$ cat src/rtl/div_unit_pkg.sv
// Shared definitions for the execute-stage divider: bus widths, reset level,
// handshake levels and the divider FSM state encoding.
package div_unit_pkg;

   localparam int RegBus       = 32;
   localparam int DoubleRegBus = 64;

   localparam logic RstEnable  = 1'b1;
   localparam logic RstDisable = 1'b0;

   localparam logic DivStart          = 1'b1;
   localparam logic DivStop           = 1'b0;
   localparam logic DivResultReady    = 1'b1;
   localparam logic DivResultNotReady = 1'b0;

   typedef enum logic [1:0] {
      DivFree   = 2'b00,
      DivByZero = 2'b01,
      DivOn     = 2'b10,
      DivEnd    = 2'b11
   } div_state_e;

endpackage

$ cat src/rtl/div_step.sv
// One radix-2 restoring division iteration: shift the next dividend bit into
// the partial remainder and subtract the divisor if it fits.
module div_step
   import div_unit_pkg::*;
#(
   parameter int DATA_W = RegBus
) (
   input  logic [DATA_W-1:0] rem,
   input  logic              dividend_msb,
   input  logic [DATA_W-1:0] divisor,
   output logic [DATA_W-1:0] next_rem,
   output logic              quot_bit
);

   logic [DATA_W:0] shifted;
   logic [DATA_W:0] trial;

   // rem < divisor always holds, so the shifted value is below 2*divisor and the
   // top bit of the DATA_W+1 bit difference is a reliable sign.
   always_comb begin
      shifted  = {rem, dividend_msb};
      trial    = shifted - {1'b0, divisor};
      quot_bit = ~trial[DATA_W];
      next_rem = quot_bit ? trial[DATA_W-1:0] : shifted[DATA_W-1:0];
   end

endmodule

$ cat src/rtl/div_unit.sv
// Multi-cycle DIV/DIVU unit: sign-magnitude restoring divider, one quotient bit
// per clock, result held as {remainder, quotient} while start_i stays high.
module div_unit
   import div_unit_pkg::*;
#(
   parameter int DATA_W = RegBus
) (
   input  logic                clk,
   input  logic                rst,
   input  logic                signed_div_i,
   input  logic [DATA_W-1:0]   opdata1_i,
   input  logic [DATA_W-1:0]   opdata2_i,
   input  logic                start_i,
   input  logic                annul_i,
   output logic [2*DATA_W-1:0] result_o,
   output logic                ready_o
);

   localparam int                CntW    = $clog2(DATA_W);
   localparam logic [CntW-1:0]   LastCnt = CntW'(DATA_W - 1);

   div_state_e        state;
   logic [CntW-1:0]   cnt;
   logic [DATA_W-1:0] rem_q;
   logic [DATA_W-1:0] dvd_q;
   logic [DATA_W-1:0] dvs_q;
   logic              neg_dvd_q;
   logic              neg_dvs_q;

   logic [DATA_W-1:0] step_rem;
   logic              step_bit;
   logic [DATA_W-1:0] mag1;
   logic [DATA_W-1:0] mag2;
   logic [DATA_W-1:0] quot_raw;
   logic [DATA_W-1:0] final_quot;
   logic [DATA_W-1:0] final_rem;

   function automatic logic [DATA_W-1:0] negate(input logic [DATA_W-1:0] v);
      return ~v + 1'b1;
   endfunction

   div_step #(
      .DATA_W(DATA_W)
   ) u_step (
      .rem         (rem_q),
      .dividend_msb(dvd_q[DATA_W-1]),
      .divisor     (dvs_q),
      .next_rem    (step_rem),
      .quot_bit    (step_bit)
   );

   // dvd_q doubles as the quotient register: dividend bits leave at the top as
   // quotient bits enter at the bottom, so after the last step it holds |q|.
   always_comb begin
      mag1       = (signed_div_i && opdata1_i[DATA_W-1]) ? negate(opdata1_i) : opdata1_i;
      mag2       = (signed_div_i && opdata2_i[DATA_W-1]) ? negate(opdata2_i) : opdata2_i;
      quot_raw   = {dvd_q[DATA_W-2:0], step_bit};
      final_quot = (neg_dvd_q ^ neg_dvs_q) ? negate(quot_raw) : quot_raw;
      final_rem  = neg_dvd_q ? negate(step_rem) : step_rem;
   end

   // Sign flags are only ever set for signed divisions, so the fixup needs no
   // separate signed/unsigned qualifier.
   always_ff @(posedge clk) begin
      if (rst == RstEnable) begin
         state     <= DivFree;
         cnt       <= '0;
         rem_q     <= '0;
         dvd_q     <= '0;
         dvs_q     <= '0;
         neg_dvd_q <= 1'b0;
         neg_dvs_q <= 1'b0;
         result_o  <= '0;
         ready_o   <= DivResultNotReady;
      end else begin
         case (state)
            DivFree: begin
               result_o <= '0;
               ready_o  <= DivResultNotReady;
               if (start_i == DivStart && !annul_i) begin
                  if (opdata2_i == '0) begin
                     state <= DivByZero;
                  end else begin
                     state     <= DivOn;
                     cnt       <= '0;
                     rem_q     <= '0;
                     dvd_q     <= mag1;
                     dvs_q     <= mag2;
                     neg_dvd_q <= signed_div_i & opdata1_i[DATA_W-1];
                     neg_dvs_q <= signed_div_i & opdata2_i[DATA_W-1];
                  end
               end
            end
            DivByZero: begin
               if (annul_i) begin
                  state    <= DivFree;
                  result_o <= '0;
                  ready_o  <= DivResultNotReady;
               end else begin
                  state    <= DivEnd;
                  result_o <= '0;
                  ready_o  <= DivResultReady;
               end
            end
            DivOn: begin
               if (annul_i || start_i == DivStop) begin
                  state    <= DivFree;
                  result_o <= '0;
                  ready_o  <= DivResultNotReady;
               end else begin
                  rem_q <= step_rem;
                  dvd_q <= quot_raw;
                  cnt   <= cnt + 1'b1;
                  if (cnt == LastCnt) begin
                     state    <= DivEnd;
                     result_o <= {final_rem, final_quot};
                     ready_o  <= DivResultReady;
                  end
               end
            end
            DivEnd: begin
               if (start_i == DivStop) begin
                  state    <= DivFree;
                  result_o <= '0;
                  ready_o  <= DivResultNotReady;
               end
            end
            default: begin
               state    <= DivFree;
               result_o <= '0;
               ready_o  <= DivResultNotReady;
            end
         endcase
      end
   end

endmodule

$ cat config.mk
export PLATFORM = asap7
export DESIGN_NAME = div_unit
export DESIGN_NICKNAME = d
export VERILOG_FILES = /design/src/rtl/div_unit_pkg.sv /design/src/rtl/div_step.sv /design/src/rtl/div_unit.sv
export SDC_FILE = /design/constraint.sdc
export NUM_CORES = 1
export LEC_CHECK = 0
export ABC_AREA = 1
export BUFFER_PORTS_ARGS = -buffer_cell BUFx3_ASAP7_75t_R
export CORE_MARGIN = 1
export CORE_UTILIZATION = 55
export CORNER = WC
export DETAILED_ROUTE_END_ITERATION = 12
export GPL_TIMING_DRIVEN = 1
export PLACE_DENSITY = 0.77
export SLEW_MARGIN = 20
export SYNTH_ARGS = -nofsm -noshare
export SYNTH_HDL_FRONTEND = slang
export SYNTH_HIERARCHICAL = 1
export SYNTH_MINIMUM_KEEP_SIZE = 0
export SYNTH_SLANG_ARGS = --single-unit
$ cat constraint.sdc
# times in ps, capacitances in fF
create_clock -name clk -period 1915 [get_ports clk]
set_clock_uncertainty 20 [all_clocks]
set_input_delay 287.25 -clock clk [delete_from_list [all_inputs] [get_ports clk]]
set_output_delay 287.25 -clock clk [all_outputs]
set_load 2 [all_outputs]
==> flow_summary.yaml, run 1 <==
floorplan:
  die_y_microns: 23.3
  die-area_sq_um: 542
  initial_utilization: 0.557
  io_pins: 134
  die_w_microns: 23.3
  design.core.area_sq_um: 447
  rows: 78
critical_path:
  worstSetupStartpoint: "rem_q[0]"
  r2r-start: "rem_q[0]"
  arrival_ps: 1278
  cp_top_family: "simple AND/OR/NAND/NOR gates"
  cp_common_cell: "NAND2x1"
  crit_fanout: 21
  crit_slowest_cell: "NAND2x2"
  startpoint_type: "flop"
  cp.required_ps: 2002
  slowest_delay_ps: 118
  critPathCaptureType: "flop"
  crit_type: "reg -> reg"
  critPathBufInv: 6
  path_cells: "INVx1, INVx1, FAx1, INVx1, AOI21x1, OAI21x1, OAI21x1, NAND2x1, AOI21x1, OAI21x1, BUFx2, NAND2x2, INVx6, AOI21x1, NOR2x1, NAND2x1, NOR2x1, NAND2x1, INVx1, NAND2x1, NAND2x1, XOR2x2, NAND2x1, AOI21x1"
yosys:
  seq_area_frac_synth: 0.199
  yosysWarnings: 33
  synth_xor_area_frac: 0.0934
  syn_nets: 2328
  syn_area_sq_um: 249
  synth-simple-area-share: 0.349
  syn_inst: 2258
  synth_area_per_cell_sq_um: 0.110
  synth_comb_area_leader: "simple AND/OR/NAND/NOR gates"
  yosysUniqueCellTypes: 37
  synth_compound_area_frac: 0.258
  synth_fa_ha_area_frac: 0.00187
  ys_seq_elements: 170
power_and_ir_drop:
  power.leakage_uw: 3.36
  power.density_nw_per_um2: 1650
  max-vdd-ir-drop_mv: 1.13
routing:
  via_per_inst: 7.19
  first_pass_iters: 4
  routed_wl_mm: 5.29
  ant_nets: 0
  vias: 17900
  wl_per_cell_microns: 2.12
  drtIter0Drc: 360
  drc: 0
timing:
  setup_viol: 0
  maxSlewHeadroom: 0.227
  max_freq_mhz: 840
  worst-slew-pin-transition_ps: 247
  period_minus_slack_ps: 1191
  fin_tns_setup_ps: 0
  slew_viol_final: 0
  post-route-period-util: 0.622
  postLayoutSetupSlackWorst_ps: 724
  finalHoldViolations: 0
  rsz0062_at_grt: "no"
clocking:
  cts_root_buf: "BUFx4"
  cts_buffers: 17
  clkLatencyLatePin_ps: 137
  htree_levels: 4
  clk_path_buf_depth: 2
  cts_hold_buf: 0
  clock_sinks: 170
  cts_tree: "done"
  postCtsSetupRepairBufs: 0
  path_clk_slew_ps: 26
  cts_resized: 0
global_routing:
  grt_max_degree: 70
  grt_usage: 0.121
  grt_pass1_vias: 16500
  overflow: 0
  grt_pass1_wl_mm: 8.40
place:
  place_area_sq_um: 258
  portBuffers: 133
  pre_cts_ws_ps: 744
  place_congestion: 0.609
  dp_hpwl_mm: 4.33
worst_hold_path:
  hp-class: "reg -> reg"
  min_from: "ready_o"
finish:
  utilization: 0.592
  final_area_sq_um: 264
  insertedDiodeCount: 0
  fin_nets: 2399
  syn_to_final_growth_pct: 6.22
  final_layout_size_suffix_gt1_frac: 0.217
run_status:
  status: "complete, no violations"
job:
  maxCapViolations: 0
[cell type report]
| class | count | area [sq um] |
|---|---|---|
| inverter | 344 | 15.4 |
| tap | 156 | 4.55 |
| sequential | 170 | 49.6 |
| multi-input combinational | 1643 | 175 |
| timing repair buffer | 153 | 13.7 |
| clock inverter | 7 | 1.20 |
| fill | 2437 | 182 |
| clock buffer | 23 | 5.16 |
[sequential cells by signal (all words and copies together), names as in the netlist]
| register | cells |
|---|---|
| dvs_q | 32 |
| ready_o | 1 |
| neg_dvd_q | 1 |
| neg_dvs_q | 1 |
| result_o | 64 |
| rem_q | 32 |
| cnt | 5 |
| state | 2 |
| dvd_q | 32 |
[where the power goes]
group	internal [uW]	leakage [uW]	switching, uW	total, uW
Combinational	96.8	2.80	161	261
Clock	47.1	0.122	34.4	81.6
Sequential	90.1	0.437	4.82	95.4
Total	234	3.36	200	438
[synthesized netlist by cell type, drive strengths merged]
master	instances	area share
FA	1	0.00082
DFFHQN	170	0.20
OAI22	2	0.0012
INV	344	0.061
OAI21	163	0.076
OR4	9	0.0037
AO21	73	0.026
NAND3	31	0.022
NAND2	422	0.15
OR2	10	0.0035
NOR2	266	0.099
OA22	5	0.0029
AOI22	3	0.0018
AOI211	1	0.00070
NOR3	8	0.0052
OA211	1	0.00047
BUF	101	0.037
OR3	9	0.0032
OA21	25	0.010
AND2	82	0.029
AND4	7	0.0029
AOI21	297	0.14
AND3	81	0.028
XOR2	100	0.064
MAJ	2	0.0011
XNOR2	45	0.029
[placed cells by master (no fill, tap or decap), types with 73 or more instances in the layout]
cell type / instances
NAND2x1: 406
AO21x1: 73
XOR2x2: 100
AND2x2: 82
AOI21x1: 297
INVx1: 334
AND3x1: 81
DFFHQNx1: 169
BUFx3: 135
OAI21x1: 163
NOR2x1: 242
[worst paths after layout]
path             endpoint  slack, ps  cells past startpoint
min reg2reg       ready_o         82                      2
min               ready_o         82                      2
max          result_o[46]        724                     24
max reg2reg  result_o[46]        724                     24
[metrics by stage]
step                      power, uW  hold WS [ps]  std cells
after CTS                       437          82.1       2494
after global routing            453          85.3       2496
after detailed placement        357          80.1       2464
after global placement          354          81.2       2462
after floorplan                 330          75.2       2258
final                           438          81.7       2496
[routing by layer]
metal  vias to the layer above  wire [microns]  track usage
M2                        9731            2210        0.303
M4                         104             455       0.0280
M1                        7219               -            -
M3                         882            2490        0.232
M5                           2             124       0.0266
M7                           -               0            0
M6                           2               0            0
[cell families (layout without fill, tap and decap cells)]
logic type	count (synthesis)	count (layout)
buffers and inverters	445	527
AND/OR/NAND/NOR	925	925
XOR/XNOR	145	145
adder cells (fa/ha/maj)	3	3
flip-flops	170	170
AO/OA/AOI/OAI	570	570
[worst min-delay path: cells and delay by family (launching register included)]
kind            cells  cell delay [ps]
compound gates      1               35
buf+inv             1               16
flops               1               72
Power figures use the tool's default switching activity.
==> run 2: changes to the inputs <==
- PLACE_DENSITY: 0.77 -> 0.79
- clock period: 1915 -> 1040 ps (I/O delays scaled with it)
==> run 2 against run 1 <==
Sequential cell count stayed put. Die area did not move. Combinational power grew 85%. Final area rose by 0.23%. Via count is 1.7% higher. Core utilization increased by 0.14 points. First-iteration DRC count down 21%. Wire length rose by 3.2%. Sequential share of layout area about the same. Critical endpoint unchanged. Cell count up 0.36%.
==> flow_summary.yaml, run 2 (synthesized netlist as in run 1, its figures left out) <==
run_status:
  status: "complete, no violations"
clocking:
  clkLatencyLatePin_ps: 135
  clock_sinks: 170
  path_clk_slew_ps: 25
  cts_buffers: 17
  htree_levels: 4
  clk_path_buf_depth: 2
  cts_root_buf: "BUFx4"
  cts_hold_buf: 0
  cts_tree: "done"
finish:
  layout_common_cells: "NAND2x1, INVx1, AOI21x1"
  final_area_sq_um: 265
  insertedDiodeCount: 0
  fillCellCount: 2439
  final_layout_size_suffix_gt1_frac: 0.221
  top_register: "result_o"
  fin_nets: 2407
  mostFrequentLayoutCell: "NAND2x1"
  finalNonFillerCells: 2505
  largest_register_ffs: 64
  utilization: 0.593
  syn_to_final_growth_pct: 6.46
critical_path:
  worstSetupStartpoint: "dvs_q[0]"
  startpoint_type: "flop"
  crit_slowest_cell: "BUFx4"
  crit_fanout: 18
  slowest_delay_ps: 80
  critPathCaptureType: "flop"
  cp.required_ps: 1128
  r2r-start: "dvs_q[0]"
  crit_type: "reg -> reg"
  arrival_ps: 1078
  path_cells: "INVx1, INVx1, NOR2x1, FAx1, INVx1, AOI21x1, OAI21x1, OAI21x1, NAND2x1, AOI21x1, OAI21x1, BUFx4, AOI21x1, AOI21x1, NOR2x1, NAND2x1, NOR2x1, NAND2x2, INVx1, NAND2x1, NAND2x1, XOR2x2, NAND2x1, AOI21x1"
timing:
  finalHoldViolations: 0
  maxSlewHeadroom: 0.222
  max_freq_mhz: 1010
  post-route-period-util: 0.951
  fin_tns_setup_ps: 0
  setup_viol: 0
  slew_viol_final: 0
  rsz0062_at_grt: "no"
  worst-slew-pin-transition_ps: 249
  period_minus_slack_ps: 989
global_routing:
  grt_pass1_wl_mm: 8.57
  grt_pass1_vias: 16600
  grt_max_degree: 56
  overflow: 0
  grt_usage: 0.124
routing:
  drc: 0
  ant_nets: 0
  routed_wl_mm: 5.46
  vias: 18200
  via_per_inst: 7.28
  drtIter0Drc: 283
  wl_per_cell_microns: 2.18
  first_pass_iters: 4
floorplan:
  die-area_sq_um: 542
  initial_utilization: 0.557
  rows: 78
  design.core.area_sq_um: 447
  die_w_microns: 23.3
  io_pins: 134
  die_y_microns: 23.3
worst_hold_path:
  hp-class: "in -> reg"
  min_from: "opdata2_i[0]"
power_and_ir_drop:
  power.density_nw_per_um2: 2990
  max-vdd-ir-drop_mv: 1.95
  power.leakage_uw: 3.38
place:
  place_inst: 2470
  portBuffers: 133
  place_area_sq_um: 258
  place_congestion: 0.609
  dp_hpwl_mm: 4.48
job:
  maxCapViolations: 0
==> run 2: area by class of cell <==
cell class | count | area (sq um) | area share
Multi-Input combinational cell | 1643 | 175 | 0.660
Tap cell | 156 | 4.55 | 0.0172
Clock inverter | 9 | 1.34 | 0.00506
Clock buffer | 22 | 4.36 | 0.0164
Sequential cell | 170 | 49.6 | 0.187
Inverter | 344 | 15.3 | 0.0579
Timing Repair Buffer | 161 | 14.9 | 0.0564
==> run 2: repair_timing <==
item,in CTS,in global routing
resized for setup,0,2
setup buffers,0,0
endpoints found under the setup margin,0,1
hold endpoints to repair,0,0
==> run 2: metal layers <==
layer	vias up	global-route usage	wire length, microns
M6	2	0	0
M4	123	0.0291	517
M2	9863	0.301	2160
M3	1019	0.247	2650
M7	-	0	0
M5	4	0.0254	124
M1	7236	-	-
==> run 2: power breakdown <==
part | internal (uW) | switching, uW
logic | 179 | 301
clock network | 73.0 | 62.9
registers | 166 | 8.86
==> run 2: through the flow <==
step / total power (uW) / worst slack [ps] / hold slack (ps)
after global placement: 651 / 64.2 / 77.7
after detailed placement: 657 / 45.6 / 78.9
after global routing: 822 / 10.2 / 34.5
final: 793 / 50.5 / 47.1
after floorplan: 604 / 81.6 / 75.2
after CTS: 789 / 35.6 / 38.5
==> run 2: critical path, delay by kind of cell (launching register included) <==
kind | cells | cell delay, ps
adder cells (fa/ha/maj) | 1 | 51
XOR/XNOR | 1 | 51
flip-flops | 1 | 75
buffers and inverters | 5 | 206
AO/OA/AOI/OAI | 8 | 232
AND/OR/NAND/NOR | 9 | 318
==> run 2: worst paths after layout <==
check / slack (ps) / cells after the start / endpoint
max: 51 / 24 / result_o[46]
min: 47 / 3 / dvs_q[0]
max reg2reg: 51 / 24 / result_o[46]
min reg2reg: 80 / 2 / result_o[0]
==> run 3: changes to the inputs <==
==> constraint.sdc (replaced) <==
# times in ps, capacitances in fF
create_clock -name clk -period 1040 [get_ports clk]
set_clock_uncertainty 20 [all_clocks]
set_input_delay 104 -clock clk [delete_from_list [all_inputs] [get_ports clk]]
set_output_delay 104 -clock clk [all_outputs]
set_load 2 [all_outputs]
==> run 3 against run 2 <==
Register-to-register slack is essentially flat. Die area is the same. Sequential power is essentially flat. Maximum frequency shrank 0.15%. Worst setup slack lost 1.4 ps. Worst hold slack lost 36 ps. Core utilization is essentially flat. Count of clock-buffer cells in the layout shrank 1. Final area is essentially flat. Total power grew 0.23%. Cell count grew 0.24%. Largest cell class unchanged.
==> flow_summary.yaml, run 3 (synthesized netlist as in run 1, its figures left out) <==
run_status:
  status: "complete, no violations"
finish:
  utilization: 0.593
  top_register: "result_o"
  syn_to_final_growth_pct: 6.38
  insertedDiodeCount: 0
  mostFrequentLayoutCell: "NAND2x1"
  layout_common_cells: "NAND2x1, INVx1, AOI21x1"
  fin_nets: 2414
  final_layout_size_suffix_gt1_frac: 0.223
  final_area_sq_um: 265
  largest_register_ffs: 64
clocking:
  path_clk_slew_ps: 25
  cts_tree: "done"
  clock_sinks: 170
  htree_levels: 4
  cts_root_buf: "BUFx4"
  cts_buffers: 17
  clkLatencyLatePin_ps: 137
  clk_path_buf_depth: 2
timing:
  max_freq_mhz: 1010
  rsz0062_at_grt: "no"
  maxSlewHeadroom: 0.243
  slew_viol_final: 0
  worst-slew-pin-transition_ps: 242
  setup_viol: 0
  post-route-period-util: 0.953
  period_minus_slack_ps: 991
  holdWs_ps: 10.8
  fin_tns_setup_ps: 0
  finalHoldViolations: 0
global_routing:
  overflow: 0
  grt_usage: 0.124
  grt_pass1_wl_mm: 8.58
  grt_pass1_vias: 16600
  grt_max_degree: 57
floorplan:
  die_w_microns: 23.3
  design.core.area_sq_um: 447
  rows: 78
  io_pins: 134
  initial_utilization: 0.557
  die-area_sq_um: 542
  die_y_microns: 23.3
critical_path:
  arrival_ps: 1078
  crit_slowest_cell: "DFFHQNx1"
  startpoint_type: "flop"
  path_cells: "INVx1, INVx1, NOR2x1, FAx1, INVx1, AOI21x1, OAI21x1, OAI21x1, NAND2x1, AOI21x1, OAI21x1, BUFx4f, AOI21x1, AOI21x1, NOR2x1, NAND2x1, NOR2x1, NAND2x1, INVx1, NAND2x1, NAND2x1, XOR2x2, NAND2x1, AOI21x1"
  crit_fanout: 18
  slowest_delay_ps: 75
  cp_common_cell: "NAND2x1"
  cp.required_ps: 1127
  crit_type: "reg -> reg"
  critPathCaptureType: "flop"
power_and_ir_drop:
  power.leakage_uw: 3.38
  power_frac_clock: 0.174
  switching_share: 0.468
  comb_power_share: 0.605
  power.density_nw_per_um2: 3000
  switching_power_uw: 372
  power.share.sequential: 0.221
  max-vdd-ir-drop_mv: 1.87
  intPower_uw: 419
place:
  place_congestion: 0.608
  place_area_sq_um: 258
  portBuffers: 133
  dp_hpwl_mm: 4.46
routing:
  routed_wl_mm: 5.48
  drtIter0Drc: 257
  wl_per_cell_microns: 2.18
  ant_nets: 0
  vias: 18400
  first_pass_iters: 4
  drc: 0
  via_per_inst: 7.34
job:
  maxCapViolations: 0
worst_hold_path:
  hp-class: "in -> reg"
==> run 3: power groups by stage <==
stage          Clock, uW  Combinational (uW)  Sequential, uW
6_report             139                 481             175
5_1_grt              145                 503             176
4_1_cts              140                 478             175
3_5_place_dp           0                 476             181
3_3_place_gp           0                 471             180
2_1_floorplan          0                 427             177
==> run 3: routing by layer <==
metal / wire length [microns] / GRT usage / share of wire / vias to the layer above
M7: 6 / 0.00115 / 0.0011 / -
M1: - / - / - / 7250
M4: 570 / 0.0339 / 0.10 / 106
M5: 111 / 0.0224 / 0.020 / 4
M2: 2170 / 0.308 / 0.40 / 9947
M3: 2620 / 0.242 / 0.48 / 1115
M6: 1 / 0 / 0.00018 / 2
==> run 3: critical path: cells and delay by family (launching register included) <==
family / cells / cell delay, ps
AND/OR/NAND/NOR: 9 / 325
AO/OA/AOI/OAI: 8 / 234
buffers and inverters: 5 / 196
flip-flops: 1 / 75
adder cells (fa/ha/maj): 1 / 53
XOR/XNOR: 1 / 51
==> run 3: path summary, 6_finish.rpt <==
check,from,to,slack (ps),cells past startpoint
setup / recovery,dvs_q[0],result_o[46],49,24
hold / removal,signed_div_i,dvs_q[31],11,4
setup reg to reg,dvs_q[0],result_o[46],49,24
hold reg to reg,result_o[0],result_o[0],80,2
==> run 3: through the flow <==
step	power (uW)	instances	setup WS, ps
after global placement	651	2466	61.7
after floorplan	604	2258	81.6
after detailed placement	657	2469	49.7
final	795	2511	49.1
after CTS	793	2506	41.5
after global routing	823	2511	7.79
==> run 3: layout make-up <==
cell class | count | area (sq um)
sequential | 170 | 49.6
multi-input combinational | 1643 | 175
inverter | 344 | 15.4
timing repair buffer | 168 | 14.9
tap | 156 | 4.55
fill | 2364 | 182
clock inverter | 9 | 1.11
clock buffer | 21 | 4.48
==> run 3: repair_timing <==
action                                  CTS  global route
endpoints found under the setup margin    0             1
resized for setup                         0             2
setup buffers                             0             0
endpoints found under the hold margin     7             1
hold buffers                              7             1
